**src/rtl/wb_write_stage.sv**
```systemverilog
// wb_write_stage: write side of the 8x8 register file. Buffers execute-stage
// results in a 2-entry circular FIFO and retires one entry per enabled cycle.
// Optional feature macro: WB_FORWARD_EN adds operand forwarding from pending
// entries to the decode-stage read ports. Without it, the read data passes through.
module wb_write_stage #(
  parameter int unsigned DEPTH = 2,
  parameter int unsigned DW    = 8,
  parameter int unsigned AW    = 3
) (
  input  logic          clk,
  input  logic          reset,
  input  logic          ex_valid,
  output logic          ex_ready,
  input  logic          ex_regwrite,
  input  logic [AW-1:0] ex_rd,
  input  logic [DW-1:0] ex_result,
  input  logic          wb_enable,
  output logic          RegWrite,
  output logic [AW-1:0] Write_Reg,
  output logic [DW-1:0] Write_Data,
  input  logic [AW-1:0] id_rs,
  input  logic [AW-1:0] id_rt,
  input  logic [DW-1:0] id_rs_data,
  input  logic [DW-1:0] id_rt_data,
  output logic [DW-1:0] fwd_rs_data,
  output logic [DW-1:0] fwd_rt_data,
  output logic [7:0]    retire_count
);

  localparam int unsigned CNT_W = 2;
  localparam int unsigned RC_W  = 8;
  localparam logic [CNT_W-1:0] FULL = CNT_W'(DEPTH);

  // Buffer storage and control state
  logic              ent_rw_q   [DEPTH];
  logic [AW-1:0]     ent_rd_q   [DEPTH];
  logic [DW-1:0]     ent_data_q [DEPTH];
  logic              ent_rw_d   [DEPTH];
  logic [AW-1:0]     ent_rd_d   [DEPTH];
  logic [DW-1:0]     ent_data_d [DEPTH];
  logic [CNT_W-1:0]  count_q, count_d;
  logic              head_q, head_d;
  logic              tail_q, tail_d;
  logic [RC_W-1:0]   retire_q, retire_d;
  logic              ready_q, ready_d;

  logic              head_vld;
  logic              enq;
  logic              deq;

  // Next-state: enqueue at tail, dequeue at head, track occupancy and retirements
  always_comb begin
    head_vld   = reset && (count_q != '0);
    enq        = ex_valid && ready_q;
    deq        = wb_enable && head_vld;
    count_d    = count_q;
    head_d     = head_q;
    tail_d     = tail_q;
    retire_d   = retire_q;
    ent_rw_d   = ent_rw_q;
    ent_rd_d   = ent_rd_q;
    ent_data_d = ent_data_q;

    if (enq) begin
      ent_rw_d[tail_q]   = ex_regwrite;
      ent_rd_d[tail_q]   = ex_rd;
      ent_data_d[tail_q] = ex_result;
      tail_d             = ~tail_q;
    end

    if (deq) begin
      head_d   = ~head_q;
      retire_d = retire_q + RC_W'(1);
    end

    case ({enq, deq})
      2'b10:   count_d = count_q + CNT_W'(1);
      2'b01:   count_d = count_q - CNT_W'(1);
      default: count_d = count_q;
    endcase

    // Ready is registered from next occupancy, so it never depends on wb_enable combinationally
    ready_d = (count_d < FULL);
  end

  // State register with synchronous active-low reset discarding all pending entries
  always_ff @(posedge clk) begin
    if (!reset) begin
      count_q  <= '0;
      head_q   <= 1'b0;
      tail_q   <= 1'b0;
      retire_q <= '0;
      ready_q  <= 1'b0;
      for (int i = 0; i < int'(DEPTH); i++) begin
        ent_rw_q[i]   <= 1'b0;
        ent_rd_q[i]   <= '0;
        ent_data_q[i] <= '0;
      end
    end else begin
      count_q    <= count_d;
      head_q     <= head_d;
      tail_q     <= tail_d;
      retire_q   <= retire_d;
      ready_q    <= ready_d;
      ent_rw_q   <= ent_rw_d;
      ent_rd_q   <= ent_rd_d;
      ent_data_q <= ent_data_d;
    end
  end

  // Register-file write port driven straight from the head entry; silent during reset
  always_comb begin
    RegWrite   = 1'b0;
    Write_Reg  = '0;
    Write_Data = '0;
    if (head_vld) begin
      RegWrite   = ent_rw_q[head_q] && wb_enable;
      Write_Reg  = ent_rd_q[head_q];
      Write_Data = ent_data_q[head_q];
    end
  end

  assign ex_ready     = ready_q;
  assign retire_count = retire_q;

`ifdef WB_FORWARD_EN
  logic newer_vld;
  logic newer_idx;

  // Forward from the newest matching pending entry; the newer entry overrides the head
  always_comb begin
    newer_vld   = reset && (count_q == FULL);
    newer_idx   = ~head_q;
    fwd_rs_data = id_rs_data;
    fwd_rt_data = id_rt_data;
    if (head_vld && ent_rw_q[head_q] && (ent_rd_q[head_q] == id_rs)) begin
      fwd_rs_data = ent_data_q[head_q];
    end
    if (newer_vld && ent_rw_q[newer_idx] && (ent_rd_q[newer_idx] == id_rs)) begin
      fwd_rs_data = ent_data_q[newer_idx];
    end
    if (head_vld && ent_rw_q[head_q] && (ent_rd_q[head_q] == id_rt)) begin
      fwd_rt_data = ent_data_q[head_q];
    end
    if (newer_vld && ent_rw_q[newer_idx] && (ent_rd_q[newer_idx] == id_rt)) begin
      fwd_rt_data = ent_data_q[newer_idx];
    end
  end
`else
  // Read addresses are only needed for forwarding
  logic unused_id_addr;
  assign unused_id_addr = ^{id_rs, id_rt};

  // Plain pass-through of register-file read data
  assign fwd_rs_data = id_rs_data;
  assign fwd_rt_data = id_rt_data;
`endif

endmodule

```
**config.mk**
```make
export PLATFORM = ihp-sg13g2
export DESIGN_NAME = wb_write_stage
export DESIGN_NICKNAME = d
export VERILOG_FILES = /design/src/rtl/wb_write_stage.sv
export SDC_FILE = /design/constraint.sdc
export NUM_CORES = 1
export LEC_CHECK = 0
export BUFFER_PORTS_ARGS = -buffer_cell sg13g2_buf_2
export CAP_MARGIN = 5
export CORE_ASPECT_RATIO = 0.9
export CORE_MARGIN = 18
export CORE_UTILIZATION = 47
export CTS_BUF_LIST = sg13g2_buf_8
export DETAILED_ROUTE_END_ITERATION = 10
export PLACE_DENSITY = 0.79
export SYNTH_ARGS = -nofsm -noshare
export SYNTH_HDL_FRONTEND = slang
export SYNTH_SLANG_ARGS = --single-unit
```
**constraint.sdc**
```tcl
create_clock -name clk -period 0.8 [get_ports clk]
set_input_delay 0.04 -clock clk [delete_from_list [all_inputs] [get_ports clk]]
set_output_delay 0.04 -clock clk [all_outputs]
set_load 0.01 [all_outputs]
```
**ihp-sg13g2_excerpts/config.mk**
```make
# From ihp-sg13g2/config.mk (excerpt)
# The design's config.mk overrides what is set with ?=.
export DONT_USE_CELLS += \
sg13g2_lgcp_1 \
sg13g2_sighold \
sg13g2_slgcp_1 \
sg13g2_dfrbp_2
export CORE_MARGIN ?= 17.5
export PLACE_DENSITY ?= 0.65
export MIN_ROUTING_LAYER    ?= Metal2
export MAX_ROUTING_LAYER    ?= Metal5
```
**ihp-sg13g2_excerpts/tech.lef**
```lef
# From ihp-sg13g2/lef/sg13g2_tech.lef (excerpt)
LAYER Metal2
  TYPE ROUTING ;
  DIRECTION VERTICAL ;
  PITCH 0.48 ;
  WIDTH 0.20 ;
END Metal2
LAYER Metal3
  TYPE ROUTING ;
  DIRECTION HORIZONTAL ;
  PITCH 0.42 ;
  WIDTH 0.20 ;
END Metal3
LAYER Metal4
  TYPE ROUTING ;
  DIRECTION VERTICAL ;
  PITCH 0.48 ;
  WIDTH 0.20 ;
END Metal4
LAYER Metal5
  TYPE ROUTING ;
  DIRECTION HORIZONTAL ;
  PITCH 0.42 ;
  WIDTH 0.20 ;
END Metal5
# From ihp-sg13g2/lef/sg13g2_stdcell.lef (excerpt)
SITE CoreSite
  CLASS CORE ;
  SIZE 0.48 BY 3.78 ;
END CoreSite
```
**ihp-sg13g2_excerpts/setRC.tcl**
```tcl
# From ihp-sg13g2/setRC.tcl (excerpt)
# kohm/um and pF/um, for estimates until the routed wires are extracted.
set_layer_rc -layer Metal2 -resistance 2.53519E-03 -capacitance 1.69121E-04
set_layer_rc -layer Metal3 -resistance 1.54329E-03 -capacitance 1.82832E-04
set_layer_rc -layer Metal4 -resistance 6.31424E-04 -capacitance 1.66454E-04
set_layer_rc -layer Metal5 -resistance 6.84051E-04 -capacitance 8.57431E-05
set_wire_rc -signal -resistance 2.07259E-03 -capacitance 1.73072E-04
set_wire_rc -clock -resistance 2.48603E-03 -capacitance 1.44812E-04
```
**ihp-sg13g2_excerpts/cells.lib**
```liberty
/* Parts of the Liberty data used for synthesis and timing (excerpt, values as in the source). It
   holds, for a selection of cell families, the type with the most total area after synthesis of the
   first run. Some cells of the worst setup path after layout of the first run are included. Delay
   tables are given for some arcs of that path, cut to the rows and columns near its slews and
   loads. Where several tables fit an arc's edges, the slowest sets its delay; tables that set no
   delay on this path are left out. The other tables are samples, cut to their first index points.
   Other cells, attributes and tables are omitted. */
/* ihp-sg13g2/lib/sg13g2_stdcell_typ_1p20V_25C.lib */
library (sg13g2_stdcell_typ_1p20V_25C) {
  delay_model : table_lookup;
  capacitive_load_unit (1,pf);
  leakage_power_unit : "1pW";
  time_unit : "1ns";
  voltage_unit : "1V";
  nom_temperature : 25;
  nom_voltage : 1.2;
  operating_conditions (sg13g2_stdcell_typ_1p20V_25C) {
    process : 1;
    temperature : 25;
    voltage : 1.2;
  }
  power_lut_template (POWER_7x7ds1) {
    variable_1 : input_transition_time;
    variable_2 : total_output_net_capacitance;
  }
  lu_table_template (TIMING_DELAY_7x7ds1) {
    variable_1 : input_net_transition;
    variable_2 : total_output_net_capacitance;
  }
  power_lut_template (passive_POWER_7x1ds1) {
    variable_1 : input_transition_time;
  }
  cell (sg13g2_a21oi_1) {
    area : 9.072;
    cell_leakage_power : 114.477;
    pin (Y) {
      direction : "output";
      function : "!((A1*A2)+B1)";
    }
    pin (A1) {
      direction : "input";
      capacitance : 0.00301392;
      rise_capacitance : 0.00298592;
      fall_capacitance : 0.00304192;
    }
    pin (A2) {
      direction : "input";
      capacitance : 0.00304949;
      rise_capacitance : 0.00309582;
      fall_capacitance : 0.00300316;
    }
    pin (B1) {
      direction : "input";
      capacitance : 0.00287829;
      rise_capacitance : 0.0029488;
      fall_capacitance : 0.00280779;
    }
  }
  cell (sg13g2_dfrbpq_1) {
    area : 48.9888;
    cell_leakage_power : 510.516;
    pin (Q) {
      direction : "output";
      function : "IQ";
      timing () {
        related_pin : "CLK";
        timing_sense : non_unate;
        timing_type : rising_edge;
        cell_rise (TIMING_DELAY_7x7ds1) {
          index_1 ("0.0186, 0.0966");
          index_2 ("0.001, 0.0234, 0.039");
          values ( \
            "0.156312, 0.221556, 0.264872", \
            "0.193883, 0.259702, 0.303134" \
          );
        }
      }
    }
    pin (CLK) {
      direction : "input";
      capacitance : 0.00276968;
      rise_capacitance : 0.00296935;
      fall_capacitance : 0.00253673;
      internal_power () {
        rise_power (passive_POWER_7x1ds1) {
          index_1 ("0.0186, 0.0966, 0.174");
          values ( \
            "0.0110468, 0.0106605, 0.0106869" \
          );
        }
      }
    }
    pin (D) {
      direction : "input";
      capacitance : 0.00141962;
      rise_capacitance : 0.00140953;
      fall_capacitance : 0.00142972;
    }
    pin (RESET_B) {
      direction : "input";
      capacitance : 0.00508666;
      rise_capacitance : 0.00509659;
      fall_capacitance : 0.00507838;
    }
    ff (IQ,IQN) {
      clear : "RESET_B'";
      clocked_on : "CLK";
      next_state : "D";
    }
  }
  cell (sg13g2_mux2_1) {
    area : 18.144;
    cell_leakage_power : 246.339;
    pin (X) {
      direction : "output";
      function : "(!S*A0)+(S*A1)";
      internal_power () {
        related_pin : "S";
        rise_power (POWER_7x7ds1) {
          index_1 ("0.0186, 0.0966, 0.174");
          index_2 ("0.001, 0.0234");
          values ( \
            "0.00907677, 0.00945737", \
            "0.00898543, 0.00934673", \
            "0.00895423, 0.00924473" \
          );
        }
      }
    }
    pin (A0) {
      direction : "input";
      capacitance : 0.00278055;
      rise_capacitance : 0.00282301;
      fall_capacitance : 0.00273808;
    }
    pin (A1) {
      direction : "input";
      capacitance : 0.00288461;
      rise_capacitance : 0.0029269;
      fall_capacitance : 0.00284232;
    }
    pin (S) {
      direction : "input";
      capacitance : 0.00505031;
      rise_capacitance : 0.00509659;
      fall_capacitance : 0.00500403;
    }
  }
  cell (sg13g2_nand2_1) {
    area : 7.2576;
    cell_leakage_power : 81.2456;
    pin (Y) {
      direction : "output";
      function : "!(A*B)";
    }
    pin (A) {
      direction : "input";
      capacitance : 0.00288593;
      rise_capacitance : 0.00292764;
      fall_capacitance : 0.00284422;
    }
    pin (B) {
      direction : "input";
      capacitance : 0.00297812;
      rise_capacitance : 0.00309603;
      fall_capacitance : 0.0028602;
    }
  }
  cell (sg13g2_nor4_2) {
    area : 21.7728;
    pin (Y) {
      direction : "output";
      function : "!(A+B+C+D)";
      timing () {
        related_pin : "C";
        timing_sense : negative_unate;
        timing_type : combinational;
        cell_rise (TIMING_DELAY_7x7ds1) {
          index_1 ("0.0186, 0.0966");
          index_2 ("0.001, 0.0468");
          values ( \
            "0.0914896, 0.366506", \
            "0.115165, 0.392629" \
          );
        }
      }
    }
    pin (A) {
      direction : "input";
      capacitance : 0.00575888;
      rise_capacitance : 0.00569235;
      fall_capacitance : 0.0058254;
    }
    pin (B) {
      direction : "input";
      capacitance : 0.00571716;
      rise_capacitance : 0.00569981;
      fall_capacitance : 0.0057345;
    }
    pin (C) {
      direction : "input";
      capacitance : 0.00567206;
      rise_capacitance : 0.00570015;
      fall_capacitance : 0.00564397;
    }
    pin (D) {
      direction : "input";
      capacitance : 0.00553397;
      rise_capacitance : 0.00571868;
      fall_capacitance : 0.00534926;
    }
  }
  cell (sg13g2_o21ai_1) {
    area : 9.072;
    pin (Y) {
      direction : "output";
      function : "!((A1+A2)*B1)";
      timing () {
        related_pin : "A1";
        timing_sense : negative_unate;
        timing_type : combinational;
        cell_fall (TIMING_DELAY_7x7ds1) {
          index_1 ("0.0186, 0.0966");
          index_2 ("0.001, 0.0234");
          values ( \
            "0.0463427, 0.141384", \
            "0.0732122, 0.176555" \
          );
        }
      }
    }
    pin (A1) {
      direction : "input";
      capacitance : 0.00337155;
      rise_capacitance : 0.00346418;
      fall_capacitance : 0.00327892;
    }
    pin (A2) {
      direction : "input";
      capacitance : 0.0033406;
      rise_capacitance : 0.00352754;
      fall_capacitance : 0.00315366;
    }
    pin (B1) {
      direction : "input";
      capacitance : 0.00320963;
      rise_capacitance : 0.00329962;
      fall_capacitance : 0.00311964;
    }
  }
  cell (sg13g2_xnor2_1) {
    area : 14.5152;
    pin (Y) {
      direction : "output";
      function : "!(A^B)";
      timing () {
        related_pin : "A";
        timing_sense : positive_unate;
        timing_type : combinational;
        when : "B";
        cell_rise (TIMING_DELAY_7x7ds1) {
          index_1 ("0.0966, 0.174");
          index_2 ("0.001, 0.0234");
          values ( \
            "0.10391, 0.172873", \
            "0.125105, 0.195179" \
          );
        }
      }
    }
    pin (A) {
      direction : "input";
      capacitance : 0.00562179;
      rise_capacitance : 0.00565498;
      fall_capacitance : 0.0055886;
    }
    pin (B) {
      direction : "input";
      capacitance : 0.00508831;
      rise_capacitance : 0.00510961;
      fall_capacitance : 0.00506701;
    }
  }
}
```
Yosys cells after proc, flatten, opt, wreduce, memory -nomap -nowiden --
Index checks and enable logic that the tools add are counted.
Cells by class: $add $sub $neg 3, magnitude comparators 4, equality and inequality tests 2, multiplexer cells 22, bitwise operators 4, reductions and logical operators 6
Operators with widths (count):
- $mux W8 | 5
- $bwmux W16 | 1
- $mux W3 | 5
- $add A8 B1 Y8 const B | 1
- $demux W8 S1 | 1
- $bwmux W6 | 1
- $logic_and A1 B1 Y1 | 5
- $mux W1 | 5
- $ge A2 B2 Y1 const B | 2
- $not A1 Y2 | 2
- $pmux W2 S2 | 1
- $demux W3 S1 | 1
- $add A2 B1 Y2 const B | 1
- $bwmux W2 | 1
- $eq A2 B1 Y1 const B | 1
- $eq A2 B2 Y1 const B | 1
- $lt A2 B1 Y1 const B | 1
- $lt A2 B2 Y1 const B | 1
- $not A1 Y1 | 2
- $reduce_bool A2 Y1 | 1
- $sub A2 B1 Y2 const B | 1
- $demux W1 S1 | 1
Storage, ports and cells: register bits after elaboration 37, bits of input ports 38, output and inout port bits 37, logic and storage cells 52

Depth between registers and ports, before layout --
Gate-level depths: netlist of the first run.
word-level depth 6, mapped depth 6, depth with buffers taken out 4

Least setup slack after synthesis of the first run --
No wires, ideal clock.
path type register to register, start point register retire_q[0] (netlist: retire_count[0]), end point register retire_q[7] (netlist: retire_count[7]), setup time 124 ps, data arrival time 729 ps, required time 676 ps, setup slack -53 ps, stages on the path, launching flop included 5, path buffers 0, period minus slack after synthesis 853 ps, cells stage by stage dfrbpq_1 nand3_1 nor4_1 xnor2_1 nor2_1
On the way: cells in the longest elaborated chain, start to end 1
RTL lines:
- start: declaration | RTL line 44 | logic [RC_W-1:0] retire_q, retire_d;
- start signal: assignment | RTL line 103 | retire_q <= retire_d;
- $add A8 B1 Y8 | RTL line 73 | retire_d = retire_q + RC_W'(1);
No other way between the ends. A chain may end at the register's enable or synchronous reset.

Worst setup path after layout of the first run --
start point register count_q[0], end point register retire_q[7] (netlist: retire_count[7])
On the way: cells in the longest elaborated chain, start to end 3
RTL lines:
- start: declaration | RTL line 41 | logic [CNT_W-1:0] count_q, count_d;
- start signal: assignment | RTL line 100 | count_q <= count_d;
- $reduce_bool A2 Y1 | RTL line 53 | head_vld = reset && (count_q != '0);
- $logic_and A1 B1 Y1 | RTL line 53
- $logic_and A1 B1 Y1 | RTL line 55 | deq = wb_enable && head_vld;
No other way between the ends.

Cells and area after synthesis of the first run, for the excerpt's cell types --
Cells by type:
- dfrbpq_1 | count 37, total area 1812.6 um2
- mux2_1 | count 15, total area 272.2 um2
- a21oi_1 | count 24, total area 217.7 um2
- nand2_1 | count 27, total area 196.0 um2
- o21ai_1 | count 15, total area 136.1 um2
- xnor2_1 | count 9, total area 130.6 um2
- types not in the excerpt (16) | count 88, total area 749.3 um2
- total | count 215, total area 3514.5 um2

Worst setup path after layout of the first run, arc by arc --
With extracted wires. A load is pins plus wire; the timer also models wire resistance, so a delay can differ from the table's value at that load.
Start of the path: path type register to register, clock arrival at the launching flip-flop 0.1704 ns
Arc by arc:
- dfrbpq_1 | pins CLK to Q, edges rise to rise, wire delay to the input 0.0000 ns, input slew 0.0269 ns, output load 0.0088 pF, arc delay 0.1831 ns, arrival at the output 0.3535 ns
- o21ai_1 | pins A1 to Y, edges rise to fall, wire delay to the input 0.0001 ns, input slew 0.0456 ns, output load 0.0090 pF, arc delay 0.0906 ns, arrival at the output 0.4442 ns
- buf_4 | pins A to X, edges fall to fall, wire delay to the input 0.0001 ns, input slew 0.0711 ns, output load 0.0411 pF, arc delay 0.1154 ns, arrival at the output 0.5597 ns
- buf_1 | pins A to X, edges fall to fall, wire delay to the input 0.0004 ns, input slew 0.0459 ns, output load 0.0064 pF, arc delay 0.0777 ns, arrival at the output 0.6378 ns
- nor4_2 | pins C to Y, edges fall to rise, wire delay to the input 0.0001 ns, input slew 0.0299 ns, output load 0.0082 pF, arc delay 0.1384 ns, arrival at the output 0.7762 ns
- xnor2_1 | pins A to Y, edges rise to rise, wire delay to the input 0.0001 ns, input slew 0.1342 ns, output load 0.0050 pF, arc delay 0.1266 ns, arrival at the output 0.9030 ns
- nor2_1 | pins B to Y, edges rise to fall, wire delay to the input 0.0000 ns, input slew 0.0797 ns, output load 0.0017 pF, arc delay 0.0409 ns, arrival at the output 0.9439 ns
End of the path: data arrival time 0.9439 ns, required time 0.8532 ns, setup slack -0.0907 ns

==> flow_summary_export.csv, run 1 <==
group,metric,value,unit
pwr,p_leak,0.183,uW
clocking,cts_max_path_buffers,2,
timing,period_share,1.11,
worst_setup_path,r2r_setup_slack,-90,ps
placement,placed_cell_area,4160,um^2
synth,synth_cell_types,22,
min_path,hold_path.class,"in2reg",
worst_setup_path,criticalPathCategory,"reg2reg",
clocking,clkSinkCount,37,
routing,wl_metal2,4.15,mm
final_layout,fillers,336,
run_status,status,"finished with violations",
timing,rsz0062_at_grt,"yes",
floorplan,die_w,127,um
floorplan,coreArea,7200,um^2
global_routing,grt_max_degree,9,
clocking,cts_root_buffer,"buf_8",
floorplan,die_h,118,um
clocking,numCtsBuffers,9,
pwr,vdd_drop_max,0.00578,V
routing,drt_wl_total,6.91,mm
clocking,postCtsHoldBufs,0,
timing,finalSetupViolCount,40,
worst_setup_path,crit_arrival,940,ps
pwr,combPwrFrac,0.077,
synth,yosysWarnings,1,
routing,num_vias,1606,
synth,syn_inst,215,
final_layout,final_cell_mix,"42 x buf_2, 37 x tiehi, 31 x dfrbpq_1, 20 x buf_1, 17 x buf_8",
timing,max_freq,1120,MHz
pwr,pwr_density_cell,889,nW/um^2
final_layout,drive_gt1_frac,0.341,
floorplan,nWellTaps,0,
floorplan,die_area,15000,um^2
final_layout,fin_area,4840,um^2
timing,drv_fanout,0,
global_routing,grt_pass1_wl,10.3,mm
placement,io_buffers,36,
final_layout,syn_to_final_growth,37.7,%
routing,firstDrtPassIters,4,
timing,skew,2.42,ps
pwr,power.switching,711,uW
pwr,switching_share,0.165,
final_layout,layout_commonest_cell,"buf_2",
timing,period_needed,891,ps
floorplan,pin_count,75,
global_routing,grt_overflow,0,
worst_setup_path,required,850,ps
timing,worst_pin_slew,161,ps
timing,slew-limit-headroom,0.936,
clocking,tritoncts,"done",
floorplan,initial_utilization,0.488,
routing,drtIter0Drc,75,
routing,viasPerCell,5.11,
final_layout,antennaDiodeCount,0,
job,drv_cap,0,
clocking,clk_latency,170,ps
synth,syn_avg_cell_area,16.3,um^2
routing,wl_metal3,2.70,mm
routing,wl_metal4,64,um
global_routing,grt_pass1_vias,1615,
timing,tns,-1710,ps
timing,finalMaxSlewViolations,0,
run_status,violations,"negative setup slack",
worst_setup_path,end_kind,"flop",
timing,hold_viol,0,
pwr,p_int,3590,uW
worst_setup_path,start_kind,"flop",
synth,ys_seq_elements,37,
routing,drtAntennaViolNets,0,
synth,synth_area,3510,um^2
pwr,power_frac_seq,0.604,
synth,ys_seq_area_frac,0.516,
routing,routedWlPerCell,22.0,um
worst_setup_path,path_max_fanout,6,
pwr,clkPwrFrac,0.318,
timing,setup_slack,-90.7,ps
floorplan,rows,21,
global_routing,grt_use_total,0.0633,
placement,pre_cts_slack,-45.0,ps
clocking,clkTransAtPathRegs,30,ps
placement,hpwlAfterDp,4.82,mm
final_layout,final_nets,347,
clocking,h-tree-depth,3,
placement,routabilityCongestion,0.467,
routing,drc,0,
global_routing,antenna_found_initial,0,
## power by group through the flow
stage	clock, uW	sequential [uW]	combinational [uW]
after global placement	0	2620	232
after floorplan	0	2610	174
after detailed placement	0	2620	236
after global routing	1480	2600	362
final	1370	2600	333
after CTS	1380	2600	260
## critical path: stages, from the launching register on
cell	delay [ps]
dfrbpq_1	180
o21ai_1	90
buf_4	120
buf_1	80
nor4_2	140
xnor2_1	130
nor2_1	40
## cells in the mapped netlist
master     n  area (um^2)
nand3b_1   1         12.7
or4_1      1         14.5
o21ai_1   15          136
nor2_1    14          102
nand2_2    1         10.9
tiehi      1         7.26
nor4_1     2         21.8
and2_1    14          127
nand2b_1  11         99.8
inv_1      6         32.7
buf_4      2         29.0
buf_8      1         23.6
nand3_1    4         36.3
buf_2      1         9.07
dfrbpq_1  37         1810
a21oi_1   24          218
xnor2_1    9          131
buf_1     25          181
mux2_1    15          272
nor3_1     3         27.2
nand2_1   27          196
xor2_1     1         14.5
## sequential cells by signal, summed over array words and instances, names as in the netlist
signal and cells:
ent_data_q 16, retire_count 8, tail_q 1, ex_ready 1, ent_rw_q 2, head_q 1, ent_rd_q 6, count_q 2
## routing by layer
layer   up-vias  GRT usage  share of wire
Metal1      874          -              -
Metal3       25     0.0922           0.39
Metal2      707      0.169           0.60
Metal5        -          0              0
Metal4        0   0.000945         0.0093
## kinds of logic after synthesis
group	after synthesis	share of synthesized area
DFF	37	0.516
other	1	0.00207
muxes	15	0.0774
buffers and inverters	35	0.0785
and+or+nand+nor	78	0.184
xor gates and xnor gates	10	0.0413
AOI/OAI and AO/OA	39	0.101
## through the flow
step	hold slack [ps]	cells	total power (uW)	util
after floorplan	143	251	2790	-
after global placement	80.0	287	2850	0.577
after detailed placement	80.0	287	2850	0.577
after CTS	39.2	309	4230	0.631
after global routing	34.3	314	4450	0.672
final	41.5	314	4300	0.672
## path summary, 6_finish.rpt
check | startpoint | end | depth (start not counted)
setup reg to reg | count_q[0]$_SDFFE_PN0P_ | retire_count[7]$_SDFFE_PN0P_ | 6
hold / removal | ex_result[2] | ent_data_q[10]$_SDFFE_PN0P_ | 3
hold reg to reg | ent_data_q[15]$_SDFFE_PN0P_ | ent_data_q[15]$_SDFFE_PN0P_ | 2
setup / recovery | count_q[0]$_SDFFE_PN0P_ | retire_count[7]$_SDFFE_PN0P_ | 6
## layout make-up
cell class,count,area [um^2],share of cell area
Sequential cell,37,1820,0.377
Clock inverter,7,38.1,0.00787
Tie cell,37,269,0.0555
Timing Repair Buffer,76,864,0.178
Multi-Input combinational cell,142,1600,0.331
Inverter,6,32.7,0.00675
Clock buffer,9,212,0.0439
## what timing repair did
| action | in CTS | in global routing |
|---|---|---|
| resized for setup | 20 | 39 |
| setup buffers | 7 | 6 |
| pin swaps | 9 | 21 |
| endpoints found under the hold margin | 0 | 0 |
| setup endpoints to repair | 33 | 49 |
No activity file was read; power rests on OpenSTA's default activity.
==> inputs of run 2 (changes only) <==
--- a/config.mk
+++ b/config.mk
@@ -9,10 +9,10 @@
 export CAP_MARGIN = 5
 export CORE_ASPECT_RATIO = 0.9
 export CORE_MARGIN = 18
-export CORE_UTILIZATION = 47
+export CORE_UTILIZATION = 56
 export CTS_BUF_LIST = sg13g2_buf_8
 export DETAILED_ROUTE_END_ITERATION = 10
-export PLACE_DENSITY = 0.79
+export PLACE_DENSITY = 0.89
 export SYNTH_ARGS = -nofsm -noshare
 export SYNTH_HDL_FRONTEND = slang
 export SYNTH_SLANG_ARGS = --single-unit
==> constraint.sdc (replaced) <==
create_clock -name clk -period 1.05 [get_ports clk]
set_input_delay 0.0525 -clock clk [delete_from_list [all_inputs] [get_ports clk]]
set_output_delay 0.0525 -clock clk [all_outputs]
set_load 0.01 [all_outputs]
==> flow_summary_export.csv, run 2 (same netlist as run 1, synthesis figures left out) <==
group,metric,value,unit
run_status,status,"finished, final reports clean",
routing,num_vias,1573,
clocking,h-tree-depth,3,
final_layout,fillers,247,
floorplan,rows,19,
clocking,clk_latency,170,ps
pwr,pwr_density_cell,735,nW/um^2
clocking,cts_max_path_buffers,2,
pwr,p_total,3160,uW
clocking,numCtsBuffers,9,
pwr,clkPwrFrac,0.317,
placement,routabilityCongestion,0.466,
placement,io_buffers,36,
routing,drtIter0Drc,73,
floorplan,nWellTaps,0,
global_routing,grt_max_degree,9,
final_layout,antennaDiodeCount,0,
final_layout,largest_reg_flops,16,
worst_setup_path,criticalPathCategory,"reg2reg",
routing,drt_wl_total,6.27,mm
worst_setup_path,start_kind,"flop",
floorplan,die_w,120,um
final_layout,final_nets,331,
pwr,switching_share,0.154,
timing,skew,1.47,ps
global_routing,grt_pass1_wl,10.2,mm
floorplan,pin_count,75,
pwr,vdd_drop_max,0.00517,V
timing,finalSetupViolCount,0,
placement,placed_cell_area,4020,um^2
job,drv_cap,0,
clocking,tritoncts,"done",
final_layout,regArea,1810,um^2
timing,max_freq,1030,MHz
routing,routedWlPerCell,21.3,um
global_routing,grt_pass1_vias,1624,
min_path,hold_path.class,"in2reg",
routing,drc,0,
clocking,clkSinkCount,37,
floorplan,die_h,111,um
final_layout,fin_area,4300,um^2
pwr,power.switching,486,uW
timing,drv_fanout,0,
clocking,clkTransAtPathRegs,30,ps
global_routing,antenna_found_initial,0,
final_layout,largest-register,"ent_data_q",
timing,hold_viol,0,
timing,holdWs,61.0,ps
routing,drtAntennaViolNets,0,
placement,hpwlAfterDp,4.73,mm
routing,viasPerCell,5.35,
pwr,p_leak,0.134,uW
global_routing,grt_overflow,0,
final_layout,drive_gt1_frac,0.190,
floorplan,initial_utilization,0.589,
timing,period_needed,972,ps
timing,slew-limit-headroom,0.906,
routing,firstDrtPassIters,4,
timing,finalMaxSlewViolations,0,
worst_setup_path,required,1100,ps
final_layout,syn_to_final_growth,22.4,%
floorplan,coreArea,5960,um^2
worst_setup_path,path_max_fanout,6,
pwr,p_int,2680,uW
final_layout,layout_commonest_cell,"buf_2",
floorplan,die_area,13300,um^2
worst_setup_path,crit_arrival,1020,ps
final_layout,final_cell_mix,"42 x buf_2, 37 x tiehi, 36 x dfrbpq_1, 27 x nand2_1, 24 x a21oi_1",
pwr,combPwrFrac,0.057,
pwr,power_frac_seq,0.626,
timing,worst_pin_slew,237,ps
clocking,cts_root_buffer,"buf_8",
final_layout,multi_input_area,1420,um^2
timing,period_share,0.925,
global_routing,grt_use_total,0.0703,
worst_setup_path,end_kind,"flop",
-- run 2: area by class of cell --
type,instances,area share
repair buffers,60,0.124
clock inverters,3,0.00380
multi-input cells,142,0.331
flip-flops and latches,37,0.422
tie cells,37,0.0624
clock buffers,9,0.0493
inverters,6,0.00759
-- run 2: path summary, 6_finish.rpt --
check / cells after the start / startpoint / slack (ps) / endpoint
worst max register to register: 4 / retire_count[0]$_SDFFE_PN0P_ / 80 / retire_count[5]$_SDFFE_PN0P_
worst max-delay path: 4 / retire_count[0]$_SDFFE_PN0P_ / 80 / retire_count[5]$_SDFFE_PN0P_
worst min register to register: 2 / ent_data_q[14]$_SDFFE_PN0P_ / 300 / ent_data_q[14]$_SDFFE_PN0P_
worst min-delay path: 3 / ex_result[5] / 60 / ent_data_q[13]$_SDFFE_PN0P_
-- run 2: repair_timing --
action	in CTS	in global routing
endpoints found under the setup margin	2	12
gates resized for setup	0	5
pin swaps	1	1
hold buffers	0	0
setup buffers	3	3
cloned	0	0
-- run 2: per-stage QoR --
stage | util | instances | setup TNS (ps) | worst slack, ps
final | 0.721 | 294 | 0 | 78.5
after global routing | 0.721 | 294 | -0.683 | -0.683
after CTS | 0.716 | 292 | 0 | 30.8
after detailed placement | 0.674 | 277 | 0 | 62.9
after global placement | 0.674 | 277 | 0 | 129
after floorplan | - | 251 | 0 | 197
-- run 2: power groups by stage --
stage,registers [uW],clock network [uW],logic [uW]
3_3_place_gp,1990,0,165
3_5_place_dp,1990,0,170
2_1_floorplan,1990,0,131
6_report,1980,1000,181
5_1_grt,1980,1080,202
4_1_cts,1980,1020,174
-- run 2: per-layer routing --
| metal | share of wire | routed length, um | vias to the layer above | GRT usage |
|---|---|---|---|---|
| Metal1 | - | - | 836 | - |
| Metal2 | 0.58 | 3640 | 687 | 0.196 |
| Metal3 | 0.39 | 2420 | 50 | 0.0959 |
| Metal4 | 0.034 | 213 | 0 | 0.00214 |
| Metal5 | 0 | 0 | - | 0 |
-- run 2: critical path, cell delays in order, from the launching register on --
cell and delay [ps]:
dfrbpq_1 210, nand3_1 220, nor4_1 230, xnor2_1 140
nor2_1 50
==> inputs of run 3 (changes only) <==
--- a/config.mk
+++ b/config.mk
@@ -5,13 +5,13 @@
 export SDC_FILE = /design/constraint.sdc
 export NUM_CORES = 1
 export LEC_CHECK = 0
-export BUFFER_PORTS_ARGS = -buffer_cell sg13g2_buf_2
+export BUFFER_PORTS_ARGS = -buffer_cell sg13g2_buf_4
 export CAP_MARGIN = 5
-export CORE_ASPECT_RATIO = 0.9
 export CORE_MARGIN = 18
 export CORE_UTILIZATION = 56
 export CTS_BUF_LIST = sg13g2_buf_8
 export DETAILED_ROUTE_END_ITERATION = 10
+export GPL_ROUTABILITY_DRIVEN = 0
 export PLACE_DENSITY = 0.89
 export SYNTH_ARGS = -nofsm -noshare
 export SYNTH_HDL_FRONTEND = slang
==> flow_summary_export.csv, run 3 (same netlist as run 1, synthesis figures left out) <==
group,metric,value,unit
run_status,status,"finished, final reports clean",
routing,drc,0,
placement,hpwlAfterDp,4.74,mm
timing,skew,1.38,ps
worst_setup_path,crit_arrival,930,ps
timing,hold_viol,0,
pwr,power_frac_seq,0.625,
routing,drt_wl_total,6.22,mm
worst_setup_path,end_kind,"primary output",
routing,firstDrtPassIters,4,
final_layout,fin_util,0.752,
timing,max_freq,1020,MHz
routing,wl_metal4,101,um
pwr,p_int,2680,uW
timing,finalMaxSlewViolations,0,
timing,slew-limit-headroom,0.916,
routing,num_vias,1516,
worst_setup_path,crit_path_start,"count_q[0]$_SDFFE_PN0P_",
pwr,switching_share,0.152,
clocking,clkSinkCount,37,
floorplan,die_area,13300,um^2
placement,io_buffers,36,
placement,pre_cts_slack,111,ps
floorplan,nWellTaps,0,
final_layout,fin_area,4470,um^2
timing,holdWs,58.6,ps
pwr,power.switching,482,uW
worst_setup_path,worstReg2RegStart,"ex_ready$_SDFF_PN0_",
timing,drv_fanout,0,
placement,placed_cell_area,4190,um^2
global_routing,grt_max_degree,9,
floorplan,rows,20,
clocking,clkTransAtPathRegs,30,ps
final_layout,final_nets,330,
final_layout,largest_reg_flops,16,
global_routing,grt_util_metal4,0.00176,
global_routing,top_usage_layer,"Metal2",
pwr,clkPwrFrac,0.315,
pwr,vdd_drop_max,0.00513,V
min_path,hold_path.class,"in2reg",
worst_setup_path,endpoint,"Write_Data[1]",
routing,drtAntennaViolNets,0,
timing,worst_pin_slew,212,ps
floorplan,pin_count,75,
clocking,cts_max_path_buffers,2,
worst_setup_path,criticalPathCategory,"reg2out",
timing,finalSetupViolCount,0,
global_routing,antenna_found_initial,0,
clocking,tritoncts,"done",
global_routing,grt_use_total,0.0666,
routing,viasPerCell,5.17,
worst_setup_path,r2r_setup_slack,100,ps
worst_setup_path,start_kind,"flop",
clocking,clk_latency,170,ps
clocking,cts_root_buffer,"buf_8",
global_routing,grt_pass1_vias,1604,
routing,wl_metal2,3.71,mm
pwr,combPwrFrac,0.060,
final_layout,syn_to_final_growth,27.3,%
timing,period_share,0.937,
worst_setup_path,required,1000,ps
global_routing,grt.metal2_usage,0.188,
timing,setup_slack,65.9,ps
worst_setup_path,worstReg2RegEnd,"ent_data_q[0]$_SDFFE_PN0P_",
floorplan,coreArea,5950,um^2
routing,drtIter0Drc,79,
clocking,h-tree-depth,3,
clocking,numCtsBuffers,9,
worst_setup_path,path_max_fanout,7,
routing,routedWlPerCell,21.2,um
timing,tns,0,ps
floorplan,die_w,115,um
floorplan,initial_utilization,0.591,
final_layout,antennaDiodeCount,0,
worst_setup_path,worst-r2r-cell-count,4,
timing,rsz0062_at_grt,"no",
floorplan,die_h,115,um
pwr,pwr_density_cell,708,nW/um^2
global_routing,grt_overflow,0,
final_layout,drive_gt1_frac,0.181,
global_routing,grt_pass1_wl,9.94,mm
pwr,p_leak,0.118,uW
final_layout,largest-register,"ent_data_q",
job,drv_cap,0,
timing,period_needed,984,ps
routing,wl_metal3,2.41,mm
final_layout,final_cell_mix,"37 x tiehi, 37 x buf_4, 36 x dfrbpq_1, 27 x nand2_1, 23 x a21oi_1",
global_routing,metal3_usage,0.0899,
## run 3: cell types whose count changed in the layout (fill, tap and decap cells not counted), sizes merged
| cell | change |
|---|---|
| buf | -1 |
## run 3: metal layers
metal / part of all wire / vias up
Metal4: 0.016 / 0
Metal1: - / 838
Metal3: 0.39 / 27
Metal2: 0.60 / 651
Metal5: 0 / -
## run 3: cell type report
| cell class | count | area (um^2) |
|---|---|---|
| flip-flops and latches | 37 | 1810 |
| fillers | 276 | 1480 |
| multi-input cells | 142 | 1430 |
| repair buffers | 59 | 702 |
| tie cells | 37 | 269 |
| clock buffers | 9 | 212 |
| inverters | 6 | 32.7 |
| clock inverters | 3 | 16.3 |
## run 3: repair_timing
action                                  4_1_cts  5_1_grt
setup buffers                                 0        4
resized for setup                             3        4
pin swaps                                     0        2
hold buffers                                  0        0
endpoints found under the setup margin        2        7
## run 3: critical path: stages, from the launching register on
cell and delay, ps:
dfrbpq_1 220, o21ai_1 100, buf_2 120, buf_2 110
a21oi_1 90, buf_4 120
## run 3: power groups by stage
stage               logic (uW)  clock network (uW)  registers [uW]
floorplan                  131                   0            1990
global placement           174                   0            1990
detailed placement         180                   0            1990
CTS                        183                1020            1980
global route               208                1080            1980
finish                     189                 999            1980
## run 3: how the worst min path moves through the flow
| stage | startpoint | to | slack [ps] | depth (start not counted) |
|---|---|---|---|---|
| detailed placement | id_rs_data[3] | fwd_rs_data[3] | 110 | 0 |
| floorplan | ex_result[7] | ent_data_q[15]$_SDFFE_PN0P_ | 160 | 2 |
| finish | reset | ent_data_q[2]$_SDFFE_PN0P_ | 60 | 2 |
| CTS | reset | ent_data_q[1]$_SDFFE_PN0P_ | 50 | 2 |
| global route | ex_rd[1] | ent_rd_q[4]$_SDFFE_PN0P_ | 50 | 3 |
| global placement | id_rs_data[3] | fwd_rs_data[3] | 110 | 0 |
## run 3: stage by stage
stage	cells	power, uW
6_report	293	3170
4_1_cts	289	3180
2_1_floorplan	251	2120
3_3_place_gp	277	2170
5_1_grt	293	3270
3_5_place_dp	277	2170
